File: src/rtl/fsim_pkg.sv
// Shared types and helpers for the fault-simulation sequencer.
package fsim_pkg;

    typedef enum logic [1:0] {IDLE, LOAD, APPLY, FIN} fsim_state_e;

    // c17 sites: nets 1,2,3,6,7,8,9,10,11,14,15,16,19,20,21,22,23
    localparam logic [23:0] C17_SITE_MASK = 24'hF9CFCE;

    function automatic int unsigned fault_opc(input int unsigned net, input logic sa);
        return {net[30:0], sa};
    endfunction

    function automatic int unsigned popcount(input logic [63:0] m);
        int unsigned n;
        n = 0;
        for (int i = 0; i < 64; i++) n += 32'(m[i]);
        return n;
    endfunction

    // Lowest fault site; net 0 never carries a fault, so 0 also means "no sites".
    function automatic int unsigned first_site(input logic [63:0] m);
        for (int i = 1; i < 64; i++) if (m[i]) return unsigned'(i);
        return 0;
    endfunction

endpackage

File: src/rtl/fsim_iter.sv
// Nested fault / vector / settle counter with a search for the next enabled fault site.
module fsim_iter import fsim_pkg::*; #(
    parameter int               N_IN       = 5,
    parameter int               NUM_NETS   = 23,
    parameter logic [NUM_NETS:0] SITE_MASK = '0,
    parameter int               SETTLE_CYC = 1,
    parameter int               NET_W      = $clog2(NUM_NETS + 1)
)(
    input  logic             clk,
    input  logic             rst_n,
    input  logic             load,
    input  logic             step,
    input  logic             skip,
    output logic [NET_W-1:0] net_id,
    output logic             stuck_val,
    output logic [N_IN-1:0]  vec,
    output logic             sample,
    output logic             last_fault,
    output logic             fault_adv
);
    localparam logic [3:0]       SETTLE_TOP = 4'(SETTLE_CYC - 1);
    localparam logic [NET_W-1:0] FIRST_NET  = NET_W'(first_site(64'(SITE_MASK)));
    localparam logic [N_IN-1:0]  VEC_TOP    = '1;

    logic [3:0]       settle_cnt;
    logic [NET_W-1:0] next_net;
    logic             has_next;
    logic             last_vec;

    // Descending scan so the lowest enabled net above the current one wins.
    always_comb begin
        next_net = net_id;
        has_next = 1'b0;
        for (int k = NUM_NETS; k >= 1; k--) begin
            if (SITE_MASK[k] && (k > int'(net_id))) begin
                next_net = NET_W'(k);
                has_next = 1'b1;
            end
        end
    end

    assign sample     = (settle_cnt == 4'd0);
    assign last_vec   = (vec == VEC_TOP);
    assign last_fault = stuck_val & ~has_next;
    assign fault_adv  = step & sample & (last_vec | skip);

    always_ff @(posedge clk or negedge rst_n) begin
        if (!rst_n) begin
            settle_cnt <= '0;
            net_id     <= '0;
            stuck_val  <= 1'b0;
            vec        <= '0;
        end else if (load) begin
            settle_cnt <= SETTLE_TOP;
            net_id     <= FIRST_NET;
            stuck_val  <= 1'b0;
            vec        <= '0;
        end else if (step) begin
            settle_cnt <= sample ? SETTLE_TOP : settle_cnt - 4'd1;
            if (fault_adv) begin
                vec <= '0;
                if (!stuck_val) begin
                    stuck_val <= 1'b1;
                end else if (has_next) begin
                    net_id    <= next_net;
                    stuck_val <= 1'b0;
                end
            end else if (sample) begin
                vec <= vec + N_IN'(1);
            end
        end
    end

endmodule

File: src/rtl/fault_sim_sequencer.sv
// Exhaustive stuck-at campaign controller driving a golden and a faulty CUT copy.
//   state | meaning
//   IDLE  | waiting for start, results of last campaign held
//   LOAD  | clear results, select first fault
//   APPLY | drive opcode/vector, compare on last settle cycle
//   FIN   | one-cycle done pulse, outputs parked at 0
module fault_sim_sequencer import fsim_pkg::*; #(
    parameter int                N_IN       = 5,
    parameter int                N_OUT      = 2,
    parameter int                NUM_NETS   = 23,
    parameter logic [NUM_NETS:0] SITE_MASK  = (NUM_NETS + 1)'(C17_SITE_MASK),
    parameter int                SETTLE_CYC = 1,
    parameter int                OPC_W      = $clog2(NUM_NETS + 1) + 1
)(
    input  logic                                   clk,
    input  logic                                   rst_n,
    input  logic                                   start,
    input  logic                                   abort,
    input  logic                                   early_exit,
    output logic [OPC_W-1:0]                       fault_opcode,
    output logic [N_IN-1:0]                        test_vec,
    input  logic [N_OUT-1:0]                       golden_out,
    input  logic [N_OUT-1:0]                       faulty_out,
    output logic                                   busy,
    output logic                                   done,
    output logic                                   aborted,
    output logic [2*(NUM_NETS+1)-1:0]              detected,
    output logic [$clog2(2*(NUM_NETS+1)+1)-1:0]    det_count
);
    localparam int   NET_W     = OPC_W - 1;
    localparam int   DC_W      = $clog2(2 * (NUM_NETS + 1) + 1);
    localparam int   F_TOTAL   = 2 * int'(popcount(64'(SITE_MASK)));
    localparam logic HAS_SITES = (F_TOTAL != 0);

    fsim_state_e      state, state_nxt;
    logic             ee_lat;
    logic             iter_load, iter_step;
    logic [NET_W-1:0] net_id;
    logic             stuck_val;
    logic [N_IN-1:0]  vec;
    logic             sample, last_fault, fault_adv;
    logic [OPC_W-1:0] opc;
    logic             mismatch, record;

    fsim_iter #(
        .N_IN       (N_IN),
        .NUM_NETS   (NUM_NETS),
        .SITE_MASK  (SITE_MASK),
        .SETTLE_CYC (SETTLE_CYC),
        .NET_W      (NET_W)
    ) u_iter (
        .clk        (clk),
        .rst_n      (rst_n),
        .load       (iter_load),
        .step       (iter_step),
        .skip       (ee_lat & mismatch),
        .net_id     (net_id),
        .stuck_val  (stuck_val),
        .vec        (vec),
        .sample     (sample),
        .last_fault (last_fault),
        .fault_adv  (fault_adv)
    );

    assign opc      = OPC_W'(fault_opc(32'(net_id), stuck_val));
    assign mismatch = (golden_out != faulty_out);
    assign record   = iter_step & sample & mismatch & ~detected[opc];

    always_ff @(posedge clk or negedge rst_n) begin
        if (!rst_n) state <= IDLE;
        else        state <= state_nxt;
    end

    always_comb begin
        state_nxt = state;
        case (state)
            IDLE:    if (start) state_nxt = LOAD;
            LOAD:    state_nxt = (abort || !HAS_SITES) ? FIN : APPLY;
            APPLY:   if (abort || (fault_adv && last_fault)) state_nxt = FIN;
            FIN:     state_nxt = IDLE;
            default: state_nxt = IDLE;
        endcase
    end

    always_comb begin
        busy         = 1'b0;
        done         = 1'b0;
        iter_load    = 1'b0;
        iter_step    = 1'b0;
        fault_opcode = '0;
        test_vec     = '0;
        case (state)
            LOAD: begin
                busy      = 1'b1;
                iter_load = 1'b1;
            end
            APPLY: begin
                busy         = 1'b1;
                iter_step    = 1'b1;
                fault_opcode = opc;
                test_vec     = vec;
            end
            FIN:     done = 1'b1;
            default: ;
        endcase
    end

    // A compare on the abort cycle still lands; the abort flag is set after the LOAD clear.
    always_ff @(posedge clk or negedge rst_n) begin
        if (!rst_n) begin
            detected  <= '0;
            det_count <= '0;
            aborted   <= 1'b0;
            ee_lat    <= 1'b0;
        end else begin
            if (state == IDLE && start) ee_lat <= early_exit;
            if (state == LOAD) begin
                detected  <= '0;
                det_count <= '0;
                aborted   <= 1'b0;
            end else if (record) begin
                detected[opc] <= 1'b1;
                if (det_count != DC_W'(F_TOTAL)) det_count <= det_count + DC_W'(1);
            end
            if ((state == LOAD || state == APPLY) && abort) aborted <= 1'b1;
        end
    end

endmodule

File: config.mk
export PLATFORM = ihp-sg13g2
export DESIGN_NAME = fault_sim_sequencer
export DESIGN_NICKNAME = d
export VERILOG_FILES = /design/src/rtl/fsim_pkg.sv /design/src/rtl/fsim_iter.sv /design/src/rtl/fault_sim_sequencer.sv
export SDC_FILE = /design/constraint.sdc
export NUM_CORES = 1
export LEC_CHECK = 0
export BUFFER_PORTS_ARGS = -buffer_cell sg13g2_buf_1
export CAP_MARGIN = 15
export CORE_UTILIZATION = 40
export DETAILED_ROUTE_END_ITERATION = 6
export GPL_TIMING_DRIVEN = 0
export PLACE_DENSITY = 0.62
export REMOVE_ABC_BUFFERS = 1
export SLEW_MARGIN = 20
export SYNTH_ARGS = -nofsm -noshare
export SYNTH_HDL_FRONTEND = slang
export SYNTH_SLANG_ARGS = --single-unit
export TNS_END_PERCENT = 5
File: constraint.sdc
create_clock -name clk -period 1.6 [get_ports clk]
set_clock_uncertainty 0.15 [all_clocks]
set_input_delay 0.08 -clock clk [delete_from_list [all_inputs] [get_ports clk]]
set_output_delay 0.08 -clock clk [all_outputs]
set_load 0.02 [all_outputs]
### Word-level counts from Yosys, hierarchy flattened

Index checks and enable logic that the tools add are counted.

| operators by class | value |
|---|---|
| order comparisons | 19 |
| reductions and logical operators | 23 |
| shift operators | 0 |
| multiplexer cells | 72 |
| add/sub/neg operators | 3 |
| multiply operators | 0 |
| eq/ne operators | 8 |
| div/mod/pow operators | 0 |
| bitwise logic cells | 10 |

Operators by type and width:

| operator | number |
|---|---|
| $mux 5 | 27 |
| $mux 48 | 2 |
| $or 48x48->48 | 1 |
| $mux 1 | 31 |
| $gt 4x5->1 const A | 6 |
| $gt 5x5->1 const A | 6 |
| $mux 6 | 4 |
| $reduce_bool 18->1 | 1 |
| $reduce_bool 2->1 | 7 |
| $mux 4 | 3 |
| $gt 2x5->1 const A | 2 |
| $gt 3x5->1 const A | 2 |
| $pmux 2 s4 | 1 |
| $reduce_and 2->1 | 4 |
| $lt 6x7->1 const B | 1 |
| $add 6x1->6 const B | 1 |
| $and 1x1->1 | 6 |
| $bmux 1 s6 | 1 |
| $demux 1 s6 | 1 |
| $ge 6x1->1 const B | 1 |
| $ne 6x6->1 const B | 1 |
| $add 5x1->5 const B | 1 |
| $eq 5x5->1 const B | 1 |
| $gt 1x5->1 const A | 1 |
| other kinds (15) | 23 |

| storage, ports and cells | value |
|---|---|
| RAM bits | 0 |
| ROM bits | 0 |
| output and inout port bits | 68 |
| memories kept | 0 |
| register bits after elaboration | 73 |
| bits in latches | 0 |
| bits of input ports | 9 |
| word-level logic and storage cells | 144 |

### Logic depth before layout (Yosys ltp)

Gate-level depths: netlist (run 1).

| depth | value |
|---|---|
| depth in word-level cells | 24 |
| depth in mapped cells | 11 |
| gate-level depth less buffers | 6 |

### Hierarchy

From an unflattened synthesis (run 1), not the netlist that was laid out.

| second synthesis, totals | value |
|---|---|
| cells, all modules | 445 |
| area total of the unflattened synthesis | 7,471.6 sq um |

Modules (own cells, without submodules):

| module | instances | sequential area each (sq um) | area an instance (sq um) | cells each |
|---|---|---|---|---|
| fault_sim_sequencer | 1 | 2,841.4 | 5,900.3 | 345 |
| fsim_iter | 1 | 734.8 | 1,571.3 | 100 |

### Worst setup path before layout (run 1)

OpenSTA, ideal clock, no wires.

| timing | value |
|---|---|
| kind | reg2reg |
| start point | register u_iter.stuck_val |
| end point | register detected[40] |
| setup time | 128 ps |
| period minus slack after synthesis | 1,611 ps |
| data arrival time | 1,333 ps |
| path slack | -11 ps |
| cell stages (with the launch flop) | 10 |
| required time | 1,322 ps |
| buffers on the path | 4 |
| path through | dfrbpq_1 > buf_8 > buf_4 > mux2_1 > a221oi_1 > a21oi_2 > or4_1 > buf_8 > buf_16 > o21ai_1 |

| on the way | value |
|---|---|
| longest elaborated chain between the ends | 7 |
| elaborated cells on any way between the ends | 13 |
| classes of those cells | 2 x order compare; 6 x mux; 3 x bitwise; 2 x reduce/logical |

Ends and longest elaborated chain:

| element | line | text |
|---|---|---|
| start, declared | fsim_iter.sv:15 | `output logic stuck_val,` |
| start signal, assigned | fsim_iter.sv:51 | `stuck_val <= 1'b0;` |
| start signal, assigned | fsim_iter.sv:56 | `stuck_val <= 1'b0;` |
| start signal, assigned | fsim_iter.sv:63 | `stuck_val <= 1'b1;` |
| $lt 6x7->1 (implied by the code) or $ge 6x1->1 (tied branches) | fault_sim_sequencer.sv:122 | `detected[opc] <= 1'b1;` |
| $logic_and 1x1->1 (implied by the code) | fault_sim_sequencer.sv:122 |  |
| $mux 1 (implied by the code) | fault_sim_sequencer.sv:122 |  |
| $demux 1 s6 | fault_sim_sequencer.sv:122 |  |
| $or 48x48->48 (no line) | -- |  |
| $mux 48 | fault_sim_sequencer.sv:121 | `end else if (record) begin` |
| $mux 48 | fault_sim_sequencer.sv:117 | `if (state == LOAD) begin` |
| end signal, assigned | fault_sim_sequencer.sv:111 | `detected <= '0;` |
| end signal, assigned | fault_sim_sequencer.sv:118 | `detected <= '0;` |
| end signal, assigned by index | fault_sim_sequencer.sv:122 |  |
| end, declared | fault_sim_sequencer.sv:27 | `output logic [2*(NUM_NETS+1)-1:0] detected,` |

Parallel ways exist; a longest one is shown, timed or not. The select of a mux whose other input is x is not followed.
A chain may end at the register's enable or synchronous reset.

### Worst setup path after layout (run 1)

| timing | value |
|---|---|
| start point | register state[1] |
| end point | register detected[19] |

| on the way | value |
|---|---|
| longest elaborated chain between the ends | 6 |
| elaborated cells on any way between the ends | 8 |
| classes of those cells | 2 x eq/ne; 2 x mux; 3 x bitwise; 1 x reduce/logical |

Ends and longest elaborated chain:

| element | line | text |
|---|---|---|
| start, declared | fault_sim_sequencer.sv:35 | `fsim_state_e state, state_nxt;` |
| start signal, assigned | fault_sim_sequencer.sv:71 | `else state <= state_nxt;` |
| $eq 2x2->1 | fault_sim_sequencer.sv:92 | `case (state)` |
| $mux 1 | fault_sim_sequencer.sv:92 |  |
| $and 1x1->1 (3 in a row) | fault_sim_sequencer.sv:67 | `assign record = iter_step & sample & mismatch & ~detected[opc];` |
| $reduce_bool 2->1 (no line) | -- |  |

Parallel ways exist; a longest one is shown, timed or not.

==> metrics.md, run 1 <==
| Metric | Value |
|---|---|
| Sequential area share after synthesis | 0.477 |
| LEAKAGE | 591 nW |
| CORE AREA | 0.0180 mm² |
| Initial core utilization | 0.415 |
| DRT iter0 DRCs | 292 |
| Slew HR | 0.887 |
| Dpl hpwl | 13200 µm |
| Ys Warns | 1 |
| First-pass GRT wire length | 27800 µm |
| DR vias | 3942 |
| Synth area leader | dfrbpq_1 |
| Hold slack final | 0.141 ns |
| Avg Inst Size Synth | 16.1 µm² |
| Outcome | complete, but fails checks |
| CP dominant cell by count | buf_8 |
| Final period util | 1.19 |
| PwrDens | 674 mW/mm² |
| Remaining DRCs | 0 |
| # port buffers | 76 |
| TritonRoute pass-1 iters | 5 |
| Slew @ Worst Pin | 0.283 ns |
| Most common cell in the netlist | nand2_1 |
| Minimum clock period | 1.90 ns |
| # diodes | 0 |
| Die width | 172 µm |
| CP startpoint kind | flip-flop |
| Post-synth top area share | 0.477 |
| Synth Flop Type | dfrbpq_1 |
| Max_cap viols | 0 |
| Synth Register Bits | 73 |
| Routability cong. | 0.491 |
| Total Routed Length | 17800 µm |
| Max-slew violations | 0 |
| Hold crit path type | reg2reg |
| RSZ-0062 raised after global routing | yes |
| Routed Antenna Nets | 0 |
| Critical Path Slowest Stage Cell | or4_1 |
| Layout Area Growth over Synthesis | 25.0% |
| Worst path max stage delay | 0.27 ns |
| Wire length on Metal2 | 9150 µm |
| Layout cell share with drive strength beyond 1 | 0.137 |
| Netlist Area Pre-Place | 0.00749 mm² |
| CTS clock-pin slew for the worst setup and hold paths | 0.03 ns |
| Worst setup margin | -0.304 ns |
| Worst-path cell chain | buf_8 -> nor2b_2 -> buf_8 -> nand3_1 -> a21oi_2 -> nand4_1 -> buf_2 -> or4_1 -> buf_8 -> buf_16 -> o21ai_1 |
| Global Route Usage Sum | 0.0839 |
| Dominant cells by area after synthesis | dfrbpq_1, nand2_1, o21ai_1 |
| Endpoints failing setup | 60 |
| Routed WL per cell | 28.3 µm |
| Metal4 routed wirelength | 860 µm |
| F_max | 525 MHz |
| Die ar. | 0.0295 mm² |
| Largest net degree at the start of global routing | 17 |
| Core Rows | 35 |
| Total clock buffers created by CTS | 17 |
| DR vias/cell | 6.26 |
| Worst EP required | 1.65 ns |
| Peak VDD IR | 22600 µV |
| Worst slack, placed | -1.14 ns |
| Worst-Skew Late Latency | 0.34 ns |
| Height of the die | 172 µm |
| Nets | 634 |
| Io pins | 77 |
| H-tree Lvls | 4 |
| Clock buffer depth | 2 |
| Clock net sink count | 73 |
| Worst Setup End Kind | flip-flop |
| Post-Synthesis Cells | 466 |
| Max-fanout violation count | 1 |
| Tap cell count | 0 |
| Crit Path Class | reg2reg |
| Vias in the first global route | 4054 |
| Final hold vios | 0 |
| Initial antenna violation count | 0 |
| Failing checks | max-fanout violations, negative setup slack |
| Total gr overflow | 0 |
| Yosys cell types | 34 |
| Root Driver | buf_4 |
| CTS tree | done |
| Post-synth top cells | nand2_1, dfrbpq_1, o21ai_1 |
| Routed wl Metal3 | 7820 µm |
| Worst Path Max Fanout | 8 |
| Critical path arrival | 1.95 ns |
[stage by stage]
stage	cells	setup TNS (ns)	total power [mW]	util	instance area, µm²
2_1_floorplan	428	-21.91	3.72	-	7000
3_3_place_gp	504	-105.05	4.12	0.419	7550
3_5_place_dp	563	-49.14	4.30	0.442	7980
4_1_cts	619	-13.42	6.12	0.508	9160
5_1_grt	630	-20.84	6.62	0.519	9360
6_report	630	-15.18	6.31	0.519	9360
[what timing repair did]
| action | in CTS | in global routing |
|---|---|---|
| hold buffers | 5 | 0 |
| endpoints found under the hold margin | 5 | 0 |
| pin swaps | 26 | 40 |
| setup buffers | 29 | 12 |
| endpoints found under the setup margin | 65 | 66 |
| gates resized for setup | 80 | 19 |
[sequential cells by signal, indices dropped and copies added, names as in the netlist]
signal,flops
u_iter.net_id,5
u_iter.stuck_val,1
detected,48
aborted,1
u_iter.vec,5
state,2
u_iter.settle_cnt,4
det_count,6
ee_lat,1
[layout make-up]
cell class / count / area, µm²
Clock inverter: 7 / 38.1
Timing Repair Buffer: 178 / 1820
Inverter: 12 / 68.9
Multi-Input combinational cell: 343 / 3460
Clock buffer: 17 / 392
Fill cell: 1055 / 8680
Sequential cell: 73 / 3580
[report_power, final]
| group | internal [mW] | switching (mW) | total (mW) |
|---|---|---|---|
| combinational | 1.09 | 1.15 | 2.23 |
| sequential | 2.70 | 0.101 | 2.80 |
| clock | 0.767 | 0.510 | 1.28 |
| total | 4.55 | 1.76 | 6.31 |
[worst max-delay path, delay by kind of cell (launching register included)]
family / cells / cell delay, ns
buffers and inverters: 5 / 0.52
AND/OR/NAND/NOR: 4 / 0.68
flip-flops: 1 / 0.21
AO/OA/AOI/OAI: 2 / 0.21
[kinds of logic (layout without fill, tap and decap cells)]
group,after synthesis,after routing,synth area share
buffers and inverters,50,214,0.0746
AOI/OAI and AO/OA,94,94,0.127
and+or+nand+nor,220,220,0.249
DFF,73,73,0.477
xor gates and xnor gates,7,7,0.0136
muxes,22,22,0.0586
[final timing paths]
| check | startpoint | endpoint | slack (ns) | cells past startpoint |
|---|---|---|---|---|
| setup / recovery | state[1] | detected[19] | -0.30 | 11 |
| hold / removal | u_iter.settle_cnt[3] | u_iter.settle_cnt[3] | 0.14 | 2 |
| setup reg to reg | state[1] | detected[19] | -0.30 | 11 |
| hold reg to reg | u_iter.settle_cnt[3] | u_iter.settle_cnt[3] | 0.14 | 2 |
| max in group asynchronous | rst_n | detected[16] | 0.31 | 5 |
| min in group asynchronous | rst_n | det_count[3] | 0.33 | 3 |
[routing by layer]
metal | track usage | part of all wire
Metal4 | 0.00308 | 0.048
Metal3 | 0.130 | 0.44
Metal2 | 0.212 | 0.51
Metal5 | 0 | 0.00011
[layout by cell type, fill, tap and decap left out, types with 4 or more instances in the layout]
| cell type | count |
|---|---|
| nor4_2 | 5 |
| dlygate4sd3_1 | 5 |
| nor2_1 | 28 |
| xnor2_1 | 4 |
| or2_1 | 4 |
| nor3_2 | 4 |
| a22oi_1 | 8 |
| buf_16 | 4 |
| nor2b_1 | 9 |
| nand2_1 | 96 |
| dfrbpq_1 | 69 |
| a21oi_1 | 11 |
| buf_1 | 132 |
| buf_8 | 31 |
| nand4_1 | 7 |
| nand3b_1 | 5 |
| buf_4 | 9 |
| and2_1 | 21 |
| a21o_1 | 4 |
| mux2_1 | 20 |
| nand2b_1 | 4 |
| buf_2 | 14 |
| and3_1 | 4 |
| inv_1 | 17 |
| o21ai_1 | 58 |
| nor3_1 | 5 |
| dfrbpq_2 | 4 |
| a221oi_1 | 10 |
| nand3_1 | 13 |
Power figures use the tool's default switching activity.
==> run 2: changes to the inputs <==
Settings changed: SYNTH_HIERARCHICAL set to 1.
==> run 2 against run 1 <==
Against the previous run: the run still ends with max-fanout violations, negative setup slack unresolved; fmax increased by 9.8%; sequential power about the same; die area decreased by 0.19%; via count decreased by 3.8%; first-iteration DRC count decreased by 26%; clock power about the same; critical path depth decreased by 1; critical path type unchanged; critical endpoint is now detected[32].
==> metrics.md, run 2 <==
| Metric | Value |
|---|---|
| Routability cong. | 0.505 (+2.9%) |
| Clock net sink count | 73 (unchanged) |
| Layout Area Growth over Synthesis | 22.8% |
| H-tree Lvls | 4 (unchanged) |
| Worst hold stages | 5 (+3) |
| Initial antenna violation count | 0 (unchanged) |
| CTS clock-pin slew for the worst setup and hold paths | 0.04 ns (about the same) |
| Max reg flops | 48 (unchanged) |
| Biggest regs | detected (48), det_count (6) |
| Worst EP required | 1.66 ns (about the same) |
| Synth Flop Type | dfrbpq_1 |
| Metal4 routed wirelength | 473 µm (-45%) |
| Final period util | 1.08 (-0.106) |
| Height of the die | 172 µm (about the same) |
| Worst Path Max Fanout | 8 (unchanged) |
| Io pins | 77 (unchanged) |
| DR vias/cell | 6.28 (+0.31%) |
| Failing checks | max-fanout violations, negative setup slack |
| Dpl hpwl | 12600 µm (-4.5%) |
| # diodes | 0 (unchanged) |
| Worst-path cell chain | buf_8 -> buf_16 -> buf_16 -> mux2_2 -> mux4_1 -> or4_1 -> nor4_2 -> buf_8 -> a21oi_1 -> nor2_2 |
| RSZ-0062 raised after global routing | yes |
| Post-route core utilization | 0.509 (-0.0101) |
| Number of cells on the critical path | 10 (-1) |
| Routed wl Metal3 | 7950 µm (+1.8%) |
| Root Driver | buf_4 |
| Layout cell share with drive strength beyond 1 | 0.147 (+0.0108) |
| Total Routed Length | 17300 µm (-3.0%) |
| Initial core utilization | 0.414 (-0.00101) |
| Yosys cell types | 37 (+8.8%) |
| Avg Inst Size Synth | 16.8 µm² (+4.5%) |
| Routed WL per cell | 28.6 µm (+1.1%) |
| TritonRoute pass-1 iters | 4 (-1) |
| Netlist Area Pre-Place | 0.00747 mm² (-0.24%) |
| Nets | 608 (-4.1%) |
| Total clock buffers created by CTS | 17 (unchanged) |
| Slew @ Worst Pin | 0.609 ns (+0.325 ns) |
| PwrDens | 649 mW/mm² (-3.7%) |
| Worst-Skew Late Latency | 0.34 ns (about the same) |
| DR vias | 3791 (-3.8%) |
| Crit path buf inv count | 4 (-1) |
| Outcome | complete, but fails checks |
| DRT iter0 DRCs | 217 (-26%) |
| Crit-path leading delay family | simple AND/OR/NAND/NOR gates |
| Post-synth top area share | 0.479 (+0.00115) |
| Routed Antenna Nets | 0 (unchanged) |
| Critical Path Slowest Stage Cell | mux4_1 |
| Die ar. | 0.0295 mm² (-0.19%) |
| Worst Setup End Kind | flip-flop |
| R2R cell count | 10 (-1) |
| # fillers | 1053 (-0.19%) |
| GR Util Metal3 | 0.134 (+0.00408) |
| F_max | 577 MHz (+9.8%) |
| Setup TNS | -3.68 ns (+11.49 ns) |
| Max-slew violations | 0 (unchanged) |
| Slew HR | 0.757 (-0.130) |
| Peak VDD IR | 8420 µV (-63%) |
| Remaining DRCs | 0 (unchanged) |
| CTS tree | done |
| Worst slack, placed | -0.585 ns (+0.551 ns) |
| Core Rows | 35 (unchanged) |
| Largest reg by FF count | detected |
| LEAKAGE | 601 nW (+1.7%) |
| Largest net degree at the start of global routing | 17 (unchanged) |
| Tap cell count | 0 (unchanged) |
| Crit Path Class | reg2reg |
| Synth area leader | dfrbpq_1 |
| Metal4 GRT Util | 0.000769 (-0.00231) |
| Post-synth top cells | dfrbpq_1, a21oi_1, nor2_1 |
| Max_cap viols | 0 (unchanged) |
| Critical path arrival | 1.80 ns (-0.15 ns) |
| Post-Synthesis Cells | 445 (-4.5%) |
| Global Route Usage Sum | 0.0810 (-0.00291) |
| Most common cell in the netlist | dfrbpq_1 |
| Minimum clock period | 1.73 ns (-0.170 ns) |
| Commonest non-fill, non-tap cell in the layout | buf_1 |
| Worst setup margin | -0.134 ns (+0.170 ns) |
| Clock buffer depth | 2 (unchanged) |
| # port buffers | 76 (unchanged) |
| Final hold vios | 0 (unchanged) |
| Total gr overflow | 0 (unchanged) |
| CORE AREA | 0.0180 mm² (unchanged) |
| First-pass GRT wire length | 26800 µm (-3.9%) |
| CP startpoint kind | flip-flop |
| Sequential area share after synthesis | 0.479 (+0.00115) |
| GR Util Metal2 | 0.196 (-0.0162) |
| Wire length on Metal2 | 8810 µm (-3.8%) |
| Hold crit path type | in2reg |
| Vias in the first global route | 3876 (-4.4%) |
| Commonest non-fill, non-tap cells in the layout | buf_1, dfrbpq_1, a21oi_1 |
| Worst path max stage delay | 0.24 ns (-0.03 ns) |
| Die width | 172 µm (about the same) |
| Layer with the highest usage | Metal2 |
| Dominant cells by area after synthesis | dfrbpq_1, a21oi_1, mux2_1 |
| Endpoints failing setup | 53 (-12%) |
| Max-fanout violation count | 1 (unchanged) |
| Synth Register Bits | 73 (unchanged) |
| Ys Warns | 4 (+3) |
-- run 2: power breakdown --
group / internal (mW) / switching [mW]
Sequential: 2.69 / 0.102
Clock: 0.767 / 0.525
Combinational: 0.797 / 1.08
Total: 4.25 / 1.71
-- run 2: kinds of logic (layout without fill, tap and decap cells) --
kind of cell | count (synthesis) | in the layout | synth area share
AND/OR/NAND/NOR | 183 | 183 | 0.232
AO/OA/AOI/OAI | 92 | 92 | 0.118
flip-flops | 73 | 73 | 0.479
buffers and inverters | 61 | 220 | 0.0755
multiplexers | 34 | 34 | 0.0920
XOR/XNOR | 2 | 2 | 0.00389
-- run 2: per-layer routing --
metal,share of wire,vias to the layer above
Metal2,0.51,1783
Metal3,0.46,78
Metal1,-,1924
Metal5,0.0034,-
Metal4,0.027,6
-- run 2: worst register-to-register path, stage delays in order (launching register included) --
cell and delay (ns):
dfrbpq_2 0.21, buf_8 0.09, buf_16 0.07, buf_16 0.06, mux2_2 0.17, mux4_1 0.24, or4_1 0.23, nor4_2 0.13
buf_8 0.13, a21oi_1 0.08, nor2_2 0.06
-- run 2: layout make-up --
| type | count | area (µm²) | share of cell area |
|---|---|---|---|
| clock buffers | 17 | 392 | 0.0427 |
| flip-flops and latches | 73 | 3580 | 0.390 |
| inverters | 39 | 220 | 0.0239 |
| repair buffers | 157 | 1480 | 0.162 |
| clock inverters | 7 | 38.1 | 0.00415 |
| multi-input cells | 311 | 3460 | 0.377 |
-- run 2: timing repair --
item	in CTS	in global routing
hold endpoints to repair	5	0
setup buffers	19	7
hold buffers	5	0
pin swaps	21	12
resized for setup	42	23
setup endpoints to repair	60	68
cloned	0	0
-- run 2: worst paths after layout --
path,from,endpoint,slack (ns)
setup reg to reg,u_iter/net_id[1],detected[32],-0.13
setup / recovery,u_iter/net_id[1],detected[32],-0.13
hold / removal,faulty_out[1],u_iter/vec[3],0.12
min in group asynchronous,rst_n,detected[45],0.35
hold reg to reg,detected[37],detected[37],0.14
max in group asynchronous,rst_n,detected[12],0.37
-- run 2: stage by stage --
stage,cell area [µm²],cells,power [mW],hold WS [ns]
6_report,9180,604,5.96,0.122
5_1_grt,9180,604,6.23,0.142
3_5_place_dp,8050,551,4.33,0.130
4_1_cts,8980,597,5.88,0.146
3_3_place_gp,7670,499,4.09,0.126
2_1_floorplan,7120,423,3.76,0.0270
==> run 3: changes to the inputs <==
Settings changed: CORE_UTILIZATION 40 to 33, PLACE_DENSITY 0.62 to 0.53.
==> run 3 against run 2 <==
Against the previous run: the run still ends with max-fanout violations, negative setup slack unresolved; fmax fell by 2.2%; die area rose by 17%; non-clock buffer count rose by 1; wire length rose by 5.5%; utilization fell by 8.0 points; sequential power barely moved; final cell count rose by 0.17%; largest cell class unchanged; highest routed layer unchanged.
==> metrics.md, run 3 (synthesis gave the netlist of run 2 again) <==
| Metric | Value |
|---|---|
| Worst Path Max Fanout | 8 (unchanged) |
| Crit Path Class | reg2reg |
| Slew @ Worst Pin | 0.588 ns (-0.0205 ns) |
| Placed instance count | 550 (-0.18%) |
| Remaining DRCs | 0 (unchanged) |
| Routed Antenna Nets | 0 (unchanged) |
| DR vias/cell | 6.17 (-1.7%) |
| Dpl hpwl | 13300 µm (+5.2%) |
| Worst-Skew Late Latency | 0.30 ns (-0.04 ns) |
| Io pins | 77 (unchanged) |
| CTS tree | done |
| Biggest regs | detected (48), det_count (6) |
| Clock net sink count | 73 (unchanged) |
| Root Driver | buf_8 |
| Reg2Reg Setup Slack | -0.17 ns (-0.04 ns) |
| LEAKAGE | 842 nW (+40%) |
| TritonRoute pass-1 iters | 5 (+1) |
| Commonest non-fill, non-tap cells in the layout | buf_1, dfrbpq_1, a21oi_1 |
| Layout Area Growth over Synthesis | 26.6% |
| Initial antenna violation count | 0 (unchanged) |
| Initial core utilization | 0.338 (-0.0759) |
| Largest net degree at the start of global routing | 17 (unchanged) |
| Cell Int Power | 4.98 mW (+17%) |
| Commonest non-fill, non-tap cell in the layout | buf_1 |
| Sw power | 1.84 mW (+7.8%) |
| F_max | 564 MHz (-2.2%) |
| Failing checks | max-fanout violations, negative setup slack |
| DRT iter0 DRCs | 292 (+35%) |
| Peak VDD IR | 9110 µV (+8.2%) |
| CP startpoint kind | flip-flop |
| Worst setup margin | -0.173 ns (-0.0391 ns) |
| DR vias | 3731 (-1.6%) |
| Post-route core utilization | 0.428 (-0.0804) |
| Endpoints failing setup | 54 (+1.9%) |
| Total gr overflow | 0 (unchanged) |
| Max-fanout violation count | 1 (unchanged) |
| Final period util | 1.11 (+0.0245) |
| Clock power share | 0.318 (+0.101) |
| Max reg flops | 48 (unchanged) |
| H-tree Lvls | 4 (unchanged) |
| Die ar. | 0.0344 mm² (+17%) |
| Clock buffer depth | 2 (unchanged) |
| Switching share of power | 0.270 (-0.0167) |
| Outcome | complete, but fails checks |
| Hold crit path type | in2async |
| Slew HR | 0.765 (+0.00817) |
| Logic pwr share | 0.274 (-0.041) |
| Fin area | 0.00946 mm² (+3.1%) |
| Critical path arrival | 1.80 ns (about the same) |
| First-pass GRT wire length | 27600 µm (+3.1%) |
| Routability cong. | 0.497 (-1.5%) |
| R2R cell count | 8 (-2) |
| RSZ-0062 raised after global routing | yes |
| Max-slew violations | 0 (unchanged) |
| # diodes | 0 (unchanged) |
| Minimum clock period | 1.77 ns (+0.0391 ns) |
| Routed WL per cell | 30.1 µm (+5.3%) |
| Die width | 185 µm (+8.0%) |
| Vias in the first global route | 3908 (+0.83%) |
| # fillers | 1362 (+29%) |
| Layout cell share with drive strength beyond 1 | 0.129 (-0.0184) |
| Global Route Usage Sum | 0.0725 (-0.00849) |
| Total Routed Length | 18200 µm (+5.5%) |
| Worst EP required | 1.63 ns (-0.03 ns) |
| Worst Setup End Kind | flip-flop |
| Height of the die | 185 µm (+8.0%) |
| Tap cell count | 0 (unchanged) |
| DP Area | 0.00804 mm² (about the same) |
| PwrDens | 721 mW/mm² (+11%) |
| Core Rows | 39 (+11%) |
| Setup TNS | -4.77 ns (-1.09 ns) |
| Nets | 609 (+0.16%) |
| Max_cap viols | 0 (unchanged) |
| Post-Layout Cell Count | 605 (+0.17%) |
| Reg power frac | 0.408 (-0.060) |
| # port buffers | 76 (unchanged) |
| CTS clock-pin slew for the worst setup and hold paths | 0.03 ns (about the same) |
| Total clock buffers created by CTS | 17 (unchanged) |
| Largest reg by FF count | detected |
| CORE AREA | 0.0221 mm² (+22%) |
| Final hold vios | 0 (unchanged) |
## run 3: changes by cell type in the layout (fill, tap and decap cells not counted), sizes merged
cell         before  now
buf             169  171
dlygate4sd3       5    4
## run 3: final cells by class
cell class              count  area [µm²]  share of cell area
clock buffers              17         749              0.0792
clock inverters             7        38.1             0.00403
inverters                  39         218              0.0230
multi-input cells         311        3410               0.361
flip-flops and latches     73        3580               0.379
repair buffers            158        1460               0.154
## run 3: through the flow
stage	power, mW	setup WS [ns]	hold WS, ns
after detailed placement	4.34	-0.719	0.127
after floorplan	3.76	-0.767	0.0270
after CTS	6.76	-0.177	0.00106
final	6.82	-0.173	0.0216
after global routing	7.11	-0.247	0.0105
after global placement	4.09	-1.95	0.124
## run 3: path summary, 6_finish.rpt
| check | start | endpoint |
|---|---|---|
| max | u_iter/net_id[1] | det_count[4] |
| min | rst_n | detected[39] |
| max reg2reg | u_iter/net_id[1] | det_count[4] |
| min reg2reg | detected[38] | detected[38] |
| max in group asynchronous | rst_n | detected[44] |
| min in group clk | detected[38] | detected[38] |
## run 3: power groups by stage
stage	clock [mW]	combinational [mW]	sequential (mW)
final	2.17	1.87	2.78
after global routing	2.27	2.04	2.80
after CTS	2.20	1.78	2.78
after detailed placement	0	1.55	2.79
after global placement	0	1.17	2.91
after floorplan	0	0.860	2.90
## run 3: repair_timing
item	in CTS	in global routing
pin swaps	16	17
setup endpoints to repair	59	60
gates resized for setup	44	14
setup buffers	13	15
endpoints found under the hold margin	3	0
hold buffers	4	0
## run 3: critical path: stages (launching register included)
cell and delay, ns:
dfrbpq_2 0.21, buf_8 0.09, buf_16 0.07, mux2_2 0.18, mux4_1 0.22, a21o_1 0.13
or3_2 0.26, nor4_2 0.17, mux2_1 0.18
## run 3: routing by layer
layer | up-vias | track usage | routed length, µm
Metal5 | - | 0 | 10
Metal1 | 1934 | - | -
Metal3 | 87 | 0.117 | 8330
Metal4 | 2 | 0.00131 | 498
Metal2 | 1708 | 0.177 | 9400
